`config.mk`:
```
export PLATFORM = ihp-sg13g2
export DESIGN_NAME = dmem_arbiter
export DESIGN_NICKNAME = d
export VERILOG_FILES = /design/src/rtl/dmem_pkg.sv /design/src/rtl/dmem_arbiter.sv
export SDC_FILE = /design/constraint.sdc
export NUM_CORES = 1
export LEC_CHECK = 0
export CORE_ASPECT_RATIO = 1.1
export CORE_MARGIN = 20
export CORE_UTILIZATION = 55
export CTS_CLUSTER_SIZE = 6
export DETAILED_ROUTE_END_ITERATION = 12
export DONT_BUFFER_PORTS = 1
export GPL_TIMING_DRIVEN = 0
export PLACE_DENSITY_LB_ADDON = 0.1
export SETUP_SLACK_MARGIN = 0.3
export SYNTH_ARGS = -nofsm -noshare
export SYNTH_HDL_FRONTEND = slang
export SYNTH_SLANG_ARGS = --single-unit
```
`constraint.sdc`:
```
create_clock -name clk -period 2.35 [get_ports clk]
set_input_delay 0.47 -clock clk [delete_from_list [all_inputs] [get_ports clk]]
set_output_delay 0.47 -clock clk [all_outputs]
set_load 0.05 [all_outputs]
```
`src/rtl/dmem_pkg.sv`:
```
// Shared encodings for the data-memory arbiter: bus owner per cycle and
// the owner of a read whose data returns on the following cycle.
package dmem_pkg;

  localparam int WAIT_W = 4;

  typedef enum logic [1:0] {
    OWN_NONE     = 2'd0,
    OWN_CPU      = 2'd1,
    OWN_DMA      = 2'd2,
    OWN_DMA_LOCK = 2'd3
  } owner_e;

  typedef enum logic [1:0] {
    RD_NONE = 2'd0,
    RD_CPU  = 2'd1,
    RD_DMA  = 2'd2
  } rd_owner_e;

endpackage

```
`src/rtl/dmem_arbiter.sv`:
```
// Single-port data memory arbiter between the MEM stage and a loader/debug DMA.
// CPU has priority; a starved DMA is force-granted and a locked DMA burst keeps the port.
module dmem_arbiter
  import dmem_pkg::*;
#(
  parameter int AW       = 16,
  parameter int DW       = 16,
  parameter int MAX_WAIT = 4
) (
  input  logic          clk,
  input  logic          rst,
  input  logic          cpu_req,
  input  logic          cpu_we,
  input  logic [AW-1:0] cpu_addr,
  input  logic [DW-1:0] cpu_wdata,
  output logic          cpu_stall,
  output logic [DW-1:0] cpu_rdata,
  input  logic          dma_req,
  input  logic          dma_we,
  input  logic [AW-1:0] dma_addr,
  input  logic [DW-1:0] dma_wdata,
  input  logic          dma_lock,
  output logic          dma_gnt,
  output logic          dma_rvalid,
  output logic [DW-1:0] dma_rdata,
  output logic [AW-1:0] mem_address,
  output logic [DW-1:0] mem_wrtData,
  output logic          mem_MemRead,
  output logic          mem_MemWrt,
  input  logic [DW-1:0] mem_readData
);

  localparam logic [WAIT_W-1:0] WAIT_LIMIT = WAIT_W'(MAX_WAIT);

  owner_e            state_reg, state_next;
  logic [WAIT_W-1:0] wait_cnt_reg, wait_cnt_next;
  rd_owner_e         rd_owner_reg, rd_owner_next;
  logic              cpu_granted, dma_granted;

  always_ff @(posedge clk or negedge rst) begin
    if (!rst) begin
      state_reg    <= OWN_NONE;
      wait_cnt_reg <= '0;
      rd_owner_reg <= RD_NONE;
    end else begin
      state_reg    <= state_next;
      wait_cnt_reg <= wait_cnt_next;
      rd_owner_reg <= rd_owner_next;
    end
  end

  // Grant priority: held lock, then starvation override, then CPU, then idle-bus DMA.
  always_comb begin
    cpu_granted   = 1'b0;
    dma_granted   = 1'b0;
    state_next    = OWN_NONE;
    wait_cnt_next = wait_cnt_reg;
    rd_owner_next = RD_NONE;

    if (state_reg == OWN_DMA_LOCK && dma_req) begin
      dma_granted = 1'b1;
    end else if (dma_req && wait_cnt_reg == WAIT_LIMIT) begin
      dma_granted = 1'b1;
    end else if (cpu_req) begin
      cpu_granted = 1'b1;
    end else if (dma_req) begin
      dma_granted = 1'b1;
    end

    if (dma_granted) begin
      state_next = dma_lock ? OWN_DMA_LOCK : OWN_DMA;
    end else if (cpu_granted) begin
      state_next = OWN_CPU;
    end

    if (dma_granted) begin
      wait_cnt_next = '0;
    end else if (dma_req && wait_cnt_reg < WAIT_LIMIT) begin
      wait_cnt_next = wait_cnt_reg + WAIT_W'(1);
    end

    if (dma_granted && !dma_we) begin
      rd_owner_next = RD_DMA;
    end else if (cpu_granted && !cpu_we) begin
      rd_owner_next = RD_CPU;
    end
  end

  // Everything visible is forced low while reset is held, including the comb paths.
  always_comb begin
    cpu_stall   = 1'b0;
    dma_gnt     = 1'b0;
    mem_address = '0;
    mem_wrtData = '0;
    mem_MemRead = 1'b0;
    mem_MemWrt  = 1'b0;
    cpu_rdata   = '0;
    dma_rvalid  = 1'b0;
    dma_rdata   = '0;

    if (rst) begin
      cpu_stall = cpu_req && !cpu_granted;
      dma_gnt   = dma_granted;

      if (dma_granted) begin
        mem_address = dma_addr;
        mem_wrtData = dma_wdata;
        mem_MemWrt  = dma_we;
        mem_MemRead = !dma_we;
      end else begin
        mem_address = cpu_addr;
        mem_wrtData = cpu_wdata;
        mem_MemWrt  = cpu_granted && cpu_we;
        mem_MemRead = cpu_granted && !cpu_we;
      end

      if (rd_owner_reg == RD_CPU) begin
        cpu_rdata = mem_readData;
      end
      if (rd_owner_reg == RD_DMA) begin
        dma_rvalid = 1'b1;
        dma_rdata  = mem_readData;
      end
    end
  end

endmodule

```
=== After elaboration in Yosys (flattened, before gate mapping) ===
Index checks and enable logic that the tools add are counted.
Widths: inputs -> output; s select.

* Word-level logic and storage cells: 50
* Bits in latches: 0
* Output and inout bits: 69
* Flip-flop bits (word level): 8
* Memory bits (writable): 0
* Bits in read-only memories: 0
* Memories kept: 0

* Add/subtract/negate cells: 1
* Eq/ne operators: 4
* Bitwise operators: 0
* Reduce and logical (&&, ||, !) cells: 11
* Shifts and indexed selects: 0
* $mul: 0
* Muxes and demuxes: 30
* Order comparisons: 1
* Divide/modulo/power cells: 0

{| class="wikitable"
|+ Operator list
! kind !! number
|-
| $mux 16 || 8
|-
| $mux 1 || 18
|-
| $mux 4 || 2
|-
| $logic_and 1x1->1 || 7
|-
| $add 4x1->4 const B || 1
|-
| $eq 2x2->1 const B || 2
|-
| $eq 4x3->1 const B || 1
|-
| $lt 4x3->1 const B || 1
|-
| $mux 2 || 2
|-
| $logic_not 1->1 || 3
|-
| $eq 2x1->1 const B || 1
|-
| $reduce_bool 2->1 || 1
|}

=== Longest topological paths before layout ===
Gate-level depths: netlist of the first run.

* Word-level depth: 7
* Gate-level depth with buffers: 6
* Depth with buffers taken out: 4

=== Worst setup path after synthesis of the first run ===
No wires, ideal clock.

* Path kind: input-to-output
* Start: input rst
* End: output dma_rdata[0]
* Setup slack: 0.531 ns
* Stages: 5
* Data arrival time: 1.349 ns
* Data required time: 1.880 ns
* Cells stage by stage: buf_1 -> and3_1 -> buf_1 -> buf_1 -> and2_1

* Word-level cells in the longest chain between the ends: 1

{| class="wikitable"
|+ RTL lines
! what !! RTL line !! source
|-
| start, declared || dmem_arbiter.sv:11 || <nowiki>input logic rst,</nowiki>
|-
| $mux 16 || dmem_arbiter.sv:101 || <nowiki>if (rst) begin</nowiki>
|-
| end, declared || dmem_arbiter.sv:25 || <nowiki>output logic [DW-1:0] dma_rdata,</nowiki>
|}

No other way between the ends.

=== Worst setup path after layout of the first run ===
* Start: register wait_cnt_reg[0]
* End: output mem_wrtData[7]

* Word-level cells in the longest chain between the ends: 6

{| class="wikitable"
|+ RTL lines
! what !! RTL line !! source
|-
| start, declared || dmem_arbiter.sv:36 || <nowiki>logic [WAIT_W-1:0] wait_cnt_reg, wait_cnt_next;</nowiki>
|-
| start signal, assigned || dmem_arbiter.sv:47 || <nowiki>wait_cnt_reg <= wait_cnt_next;</nowiki>
|-
| $eq 4x3->1 || dmem_arbiter.sv:62 || <nowiki>end else if (dma_req && wait_cnt_reg == WAIT_LIMIT) begin</nowiki>
|-
| $logic_and 1x1->1 || dmem_arbiter.sv:62 ||
|-
| $mux 1 || dmem_arbiter.sv:62 ||
|-
| $mux 1 || dmem_arbiter.sv:60 || <nowiki>if (state_reg == OWN_DMA_LOCK && dma_req) begin</nowiki>
|-
| $mux 16 || dmem_arbiter.sv:105 || <nowiki>if (dma_granted) begin</nowiki>
|-
| $mux 16 || dmem_arbiter.sv:101 ||
|-
| end, declared || dmem_arbiter.sv:27 || <nowiki>output logic [DW-1:0] mem_wrtData,</nowiki>
|}

No other way between the ends.

==> results of run 1 <==
==> Yosys cell counts <==
library cell	number	area (um2)
a21o_1	2	25.4
a21oi_1	2	18.1
a22oi_1	1	10.8
and2_1	97	880
and3_1	2	25.4
buf_1	11	79.8
buf_16	3	136
buf_8	1	23.6
dfrbpq_1	8	392
inv_1	8	43.5
mux2_1	28	508
mux2_2	4	79.8
nand2_1	5	36.3
nand2b_1	1	9.07
nand3_1	1	9.07
nand3b_1	1	12.7
nor2_1	2	14.5
nor2_2	1	10.9
nor2b_1	1	9.07
nor3_1	3	27.2
nor3_2	2	32.7
o21ai_1	8	72.6
or2_1	1	9.07
or2_2	1	10.9
or3_2	1	14.5
==> final cells by class <==
class,instances,area (um2),share of cell area
Buffer,15,241,0.0915
Clock buffer,3,27.2,0.0103
Inverter,8,43.5,0.0165
Multi-Input combinational cell,164,1850,0.699
Sequential cell,8,392,0.149
Timing Repair Buffer,12,88.9,0.0337
==> layer usage <==
metal   routed length, um  vias to the layer above  share of wire  track usage
Metal3               3320                       22           0.44        0.129
Metal1                  -                      658              -            -
Metal2               4180                      593           0.55        0.227
Metal5                  0                        -              0            0
Metal4                 76                        0          0.010      0.00126
==> metrics by stage <==
| stage | util | instance area [um2] | power, mW | setup WS (ns) |
|---|---|---|---|---|
| after floorplan | - | 2490 | 0.424 | 0.531 |
| after global placement | 0.607 | 2490 | 0.444 | 0.401 |
| after detailed placement | 0.627 | 2570 | 0.452 | 0.333 |
| after CTS | 0.633 | 2600 | 0.504 | 0.331 |
| after global routing | 0.643 | 2640 | 0.525 | 0.318 |
| final | 0.643 | 2640 | 0.507 | 0.403 |
==> final timing paths <==
kind / startpoint / end / slack [ns] / depth (start not counted)
worst max-delay path: wait_cnt_reg[0]$_DFFE_PN0P_ / mem_wrtData[7] / 0.40 / 7
worst min-delay path: wait_cnt_reg[3]$_DFFE_PN0P_ / wait_cnt_reg[3]$_DFFE_PN0P_ / 0.31 / 1
worst max register to register: wait_cnt_reg[0]$_DFFE_PN0P_ / state_reg[1]$_DFF_PN0_ / 1.19 / 7
worst min register to register: wait_cnt_reg[3]$_DFFE_PN0P_ / wait_cnt_reg[3]$_DFFE_PN0P_ / 0.31 / 1
max in group asynchronous: rst / rd_owner_reg[1]$_DFF_PN0_ / 1.91 / 0
min in group asynchronous: rst / wait_cnt_reg[2]$_DFFE_PN0P_ / 0.41 / 0
==> logic make-up after synthesis <==
| group | count (synthesis) |
|---|---|
| mux | 32 |
| flops | 8 |
| simple gates | 119 |
| buf+inv | 23 |
| compound gates | 13 |
==> power by group through the flow <==
stage                     logic (mW)  clock network (mW)  registers [mW]
final                          0.254              0.0526           0.200
after global placement         0.242                   0           0.202
after CTS                      0.250              0.0536           0.200
after global routing           0.267              0.0569           0.201
after floorplan                0.223                   0           0.201
after detailed placement       0.250                   0           0.202
==> critical path, delay by kind of cell (launching register included) <==
family        cells  cell delay [ns]
mux               1             0.33
buf+inv           3             0.36
flops             1             0.21
simple gates      3             0.43
==> impl_results.md, run 1 <==
* Status: completed
* Accumulated negative setup slack at 0 ns
* Crit-path cells: or2_1, nor3_2, nor2_2, buf_8, buf_16, buf_1, mux2_1
* Power share of the combinational group at 0.502
* Fin cells at 210
* Initial antenna violation count at 0
* Compound-Gate Fraction of Synth Area at 0.0510
* Final hold viol count at 0
* Largest net degree at the start of global routing at 11
* #FFs+latches synth at 8
* Die Y-Extent at 111 um
* Worst hold path class: reg2reg
* Pwr dens at 192 nW/um2
* Worst-Margin Slew at 0.565 ns
* Number of setup buffers added after CTS at 0
* CP max-delay cell: mux2_1
* Syn_nets at 282
* CTS H-Tree Depth at 1
* CP startpoint kind: register
* # diodes at 0
* Sequential share of power at 0.395
* Unrepaired setup endpoints after global routing: false
* DR iter-0 viols at 50
* Clk pwr share at 0.104
* Slew headroom at 0.775
* CTS tree: built
* Multiplexer share of the synthesized area at 0.236
* Via Count at 1273
* Sequential share of the synthesized area at 0.157
* Yosys warns at 1
* Max-fanout violation count at 0
* I/O Pins at 156
* CP max FO at 8
* # setup viols final at 0
* GRT Total Usage at 0.0861
* Num rows at 17
* Per-cell routed wire length at 36.1 um
* Cell total after placement at 206
* Sw Ratio at 0.382
* Clk slew on worst S/H paths at 0.05 ns
* Max incr delay on CP at 0.33 ns
* CTS Buf Count at 3
* Initial core utilization at 0.607
* Mapped Avg Cell Area at 12.8 um2
* Commonest non-fill, non-tap cell in the layout: and2_1
* Max IR drop VDD at 0.00100 V
* Fin crit share at 0.828
* Path type of the worst setup path: reg2out
* Root buffer cell: buf_2
* Post-CTS Hold Fix Bufs at 0
* Internal power at 0.313 mW
* Drt drc at 0
* Cell area after synthesis at 2490 um2
* CTS Sinks at 8
* Final Slew Violations at 0
* # fillers at 228
* Post-synthesis xor/xnor area fraction at 0
* Area grow syn2layout at 5.90%
* Grt ovf at 0
* TritonRoute pass-1 iters at 4
* First-pass GRT wire length at 10500 um
* Tmin final at 1.95 ns
* Vias/cell at 6.06
* Worst skew pair latency at 0.15 ns
* DIE AREA at 11500 um2
* CTS resizes at 0
* Die Span X at 104 um
* Switch Pwr at 0.194 mW
* Core Box Area at 4100 um2
* Critical Path RT at 1.88 ns
* # nets final at 299
* Max-Cap Viols at 0
* CTS max path bufs at 2
* Synthesized instance count at 195
* Simple-gate area share of the yosys netlist at 0.442
* Final ANT Viol Nets at 0
* Yosys cell types at 25
* Setup Skew at 0.00245 ns
* Leakage at 107 nW
* Share of layout cells above drive strength 1 at 0.162
* Commonest cells after routing, fill and taps aside: and2_1, buf_1, mux2_2
* Max Fclk at 514 MHz
* DP Wirelength at 6840 um
* Final hold slack at 0.306 ns
* CP arrival at 1.48 ns
* Number of port buffers at 0
* Largest family of logic cells by synthesized area: simple AND/OR/NAND/NOR gates
* CP Capture Type: primary output
* GPL Wtd Cong at 0.634
* Max reg flops at 4
* Tap cells at 0
* Final WL at 7580 um
* Vias in the first global route at 1316
Power figures use the tool's default switching activity.
==> run 2, diff against run 1 <==
--- a/config.mk
+++ b/config.mk
@@ -5,6 +5,7 @@
 export SDC_FILE = /design/constraint.sdc
 export NUM_CORES = 1
 export LEC_CHECK = 0
+export ABC_AREA = 1
 export CORE_ASPECT_RATIO = 1.1
 export CORE_MARGIN = 20
 export CORE_UTILIZATION = 55
==> constraint.sdc (replaced) <==
create_clock -name clk -period 1.6 [get_ports clk]
set_input_delay 0.32 -clock clk [delete_from_list [all_inputs] [get_ports clk]]
set_output_delay 0.32 -clock clk [all_outputs]
set_load 0.05 [all_outputs]
==> run 2 against run 1 <==
Net effect: the run now ends with setup timing unresolved; non-clock buffer count is 51 higher; worst hold slack worse by 0.048 ns; routed wire length up 72%; critical path depth grew 6; sequential power increased by 67%; highest routed layer is now Metal5.
==> impl_results.md, run 2 <==
* Multiplexer share of the synthesized area at 0
* Most numerous cell in the Yosys netlist: inv_1
* Compound-Gate Fraction of Synth Area at 0.0101
* Post-DP Area at 3040 um2
* CP Capture Type: primary output
* Ranking of synthesized cells by area: nor2_2, dfrbpq_1, nor2_1
* Share of layout cells above drive strength 1 at 0.461
* Mapped Avg Cell Area at 9.84 um2
* Core Box Area at 4510 um2
* Metal3 routed WL at 5380 um
* R2r endpoint: wait_cnt_reg[0]$_DFFE_PN0P_
* Area grow syn2layout at 56.0%
* Die Y-Extent at 113 um
* Cell area after synthesis at 2690 um2
* Worst setup path end: mem_MemRead
* R2R setup slack at 0.35 ns
* Initial antenna violation count at 0
* Synth top area share at 0.207
* Die Span X at 107 um
* Critical Path RT at 1.28 ns
* Sequential share of the synthesized area at 0.146
* DIE AREA at 12100 um2
* Worst r2r src: state_reg[1]$_DFF_PN0_
* Clk slew on worst S/H paths at 0.05 ns
* Tap cells at 0
* Vias in the first global route at 1736
* First-pass GRT wire length at 14300 um
* Metal4 wire len at 1780 um
* Cell total after placement at 291
* Vias/cell at 6.68
* CP startpoint kind: primary input
* CTS H-Tree Depth at 1
* Max reg flops at 4
* Gr busiest metal: Metal2
* Number of port buffers at 0
* Initial core utilization at 0.596
* Wire length on Metal2 at 5880 um
* Post-synthesis xor/xnor area fraction at 0.00540
* Metal4 usage at 0.00205
* Fin crit share at 1.16
* Worst-Margin Slew at 0.316 ns
* Final hold viol count at 0
* Commonest cells after routing, fill and taps aside: nor2_2, inv_1, buf_1
* Unrepaired setup endpoints after global routing: true
* Setup Skew at 0.00354 ns
* Syn_nets at 360
* Synth cell count leaders: inv_1, nor2_1, nor2_2, nand2_1, nand3_1
* CP max FO at 3
* Failing checks: setup timing
* CTS Buf Count at 3
* Num rows at 18
* Max-Cap Viols at 0
* CTS tree: built
* Via Count at 2243
* Status: complete, but fails checks
* # fillers at 106
* Path type of the worst setup path: in2out
* Pwr dens at 264 nW/um2
* CP Launch Point: dma_req
* Commonest non-fill, non-tap cell in the layout: nor2_2
* Final Slew Violations at 0
* DP Wirelength at 7070 um
* # setup viols final at 35
* Grt ovf at 0
* Design Area, Final at 4190 um2
* Largest net degree at the start of global routing at 11
* Worst reg2reg path depth at 12
* Worst hold path class: in2async
* CP arrival at 1.53 ns
* Metal3 usage at 0.156
* Slew headroom at 0.874
* # nets final at 425
* Yosys warns at 1
* Fin worst setup slack at -0.252 ns
* Max IR drop VDD at 0.00395 V
* Final WL at 13000 um
* Simple-gate area share of the yosys netlist at 0.607
* CTS Sinks at 8
* Tmin final at 1.85 ns
* Leakage at 80.2 nW
* Final ANT Viol Nets at 0
* Sequential Area at 392 um2
* Synthesized instance count at 273
* TritonRoute pass-1 iters at 4
* Drt drc at 0
* Largest family of logic cells by synthesized area: simple AND/OR/NAND/NOR gates
* Design Power at 1.11 mW
* #FFs+latches synth at 8
* # diodes at 0
* Worst skew pair latency at 0.15 ns
* Fin cells at 336
* Per-cell routed wire length at 38.8 um
* Area of the multi-input gates at 1870 um2
* Max-fanout violation count at 0
* Post-synth top flop: dfrbpq_1
* DR iter-0 viols at 239
* GRT Total Usage at 0.113
* Area leader, netlist: nor2_2
* CTS max path bufs at 2
* Utilization after layout at 0.930
* I/O Pins at 156
* Max Fclk at 540 MHz
* Metal2 Track Usage GR at 0.314
* Root buffer cell: buf_2
* Yosys cell types at 22
* GPL Wtd Cong at 0.584
## run 2: cell count changes after synthesis, sizes merged, moves of 3 or more
cell	change
nand3	+34
nand2	+33
mux2	-32
o21ai	-7
nor3	-3
inv	+50
and2	-97
buf	+3
nor2	+99
## run 2: layout make-up
| type | instances | share of cell area |
|---|---|---|
| plain buffers | 18 | 0.109 |
| repair buffers | 60 | 0.261 |
| clock buffers | 3 | 0.00649 |
| multi-input cells | 189 | 0.447 |
| flip-flops and latches | 8 | 0.0935 |
| inverters | 58 | 0.0827 |
## run 2: logic make-up after synthesis
logic type | count (synthesis)
flip-flops | 8
XOR/XNOR | 1
AND/OR/NAND/NOR | 185
buffers and inverters | 76
AO/OA/AOI/OAI | 3
## run 2: how the worst min path moves through the flow
stage                     slack, ns                         from                           to
after floorplan                0.28  wait_cnt_reg[2]$_DFFE_PN0P_  wait_cnt_reg[2]$_DFFE_PN0P_
after global placement         0.29  wait_cnt_reg[3]$_DFFE_PN0P_  wait_cnt_reg[3]$_DFFE_PN0P_
after detailed placement       0.29  wait_cnt_reg[3]$_DFFE_PN0P_  wait_cnt_reg[3]$_DFFE_PN0P_
after CTS                      0.26                          rst  wait_cnt_reg[0]$_DFFE_PN0P_
after global routing           0.25                          rst  wait_cnt_reg[2]$_DFFE_PN0P_
final                          0.26                          rst    rd_owner_reg[1]$_DFF_PN0_
## run 2: critical path: stages
cell and delay (ns):
buf_16 0.06, buf_16 0.07, nand2_1 0.04, nor2b_1 0.05
nor2b_2 0.09, buf_1 0.11, buf_1 0.08, buf_1 0.08
buf_1 0.08, buf_1 0.07, buf_2 0.08, nand3b_1 0.13
a21oi_2 0.26
## run 2: metal layers
metal,vias up,share of wire
Metal1,933,-
Metal2,1087,0.45
Metal3,220,0.41
Metal4,3,0.14
Metal5,-,0.00084
## run 2: metrics by stage
| step | hold WS, ns | TNS (ns) | setup WS, ns |
|---|---|---|---|
| after floorplan | 0.275 | 0 | 0.133 |
| after global placement | 0.289 | 0 | 0.0389 |
| after detailed placement | 0.289 | -32.48 | -0.993 |
| after CTS | 0.259 | -3.70 | -0.149 |
| after global routing | 0.252 | -9.31 | -0.347 |
| final | 0.258 | -6.59 | -0.252 |
## run 2: what timing repair did
item,in CTS,in global routing
setup endpoints to repair,75,70
hold endpoints to repair,0,0
gates resized for setup,76,14
pin swaps,41,29
hold buffers,0,0
gates cloned,0,0
setup buffers,33,9
## run 2: power by group
| group | internal, mW | switching (mW) |
|---|---|---|
| combinational | 0.295 | 0.398 |
| clock | 0.0371 | 0.0435 |
| sequential | 0.313 | 0.0201 |
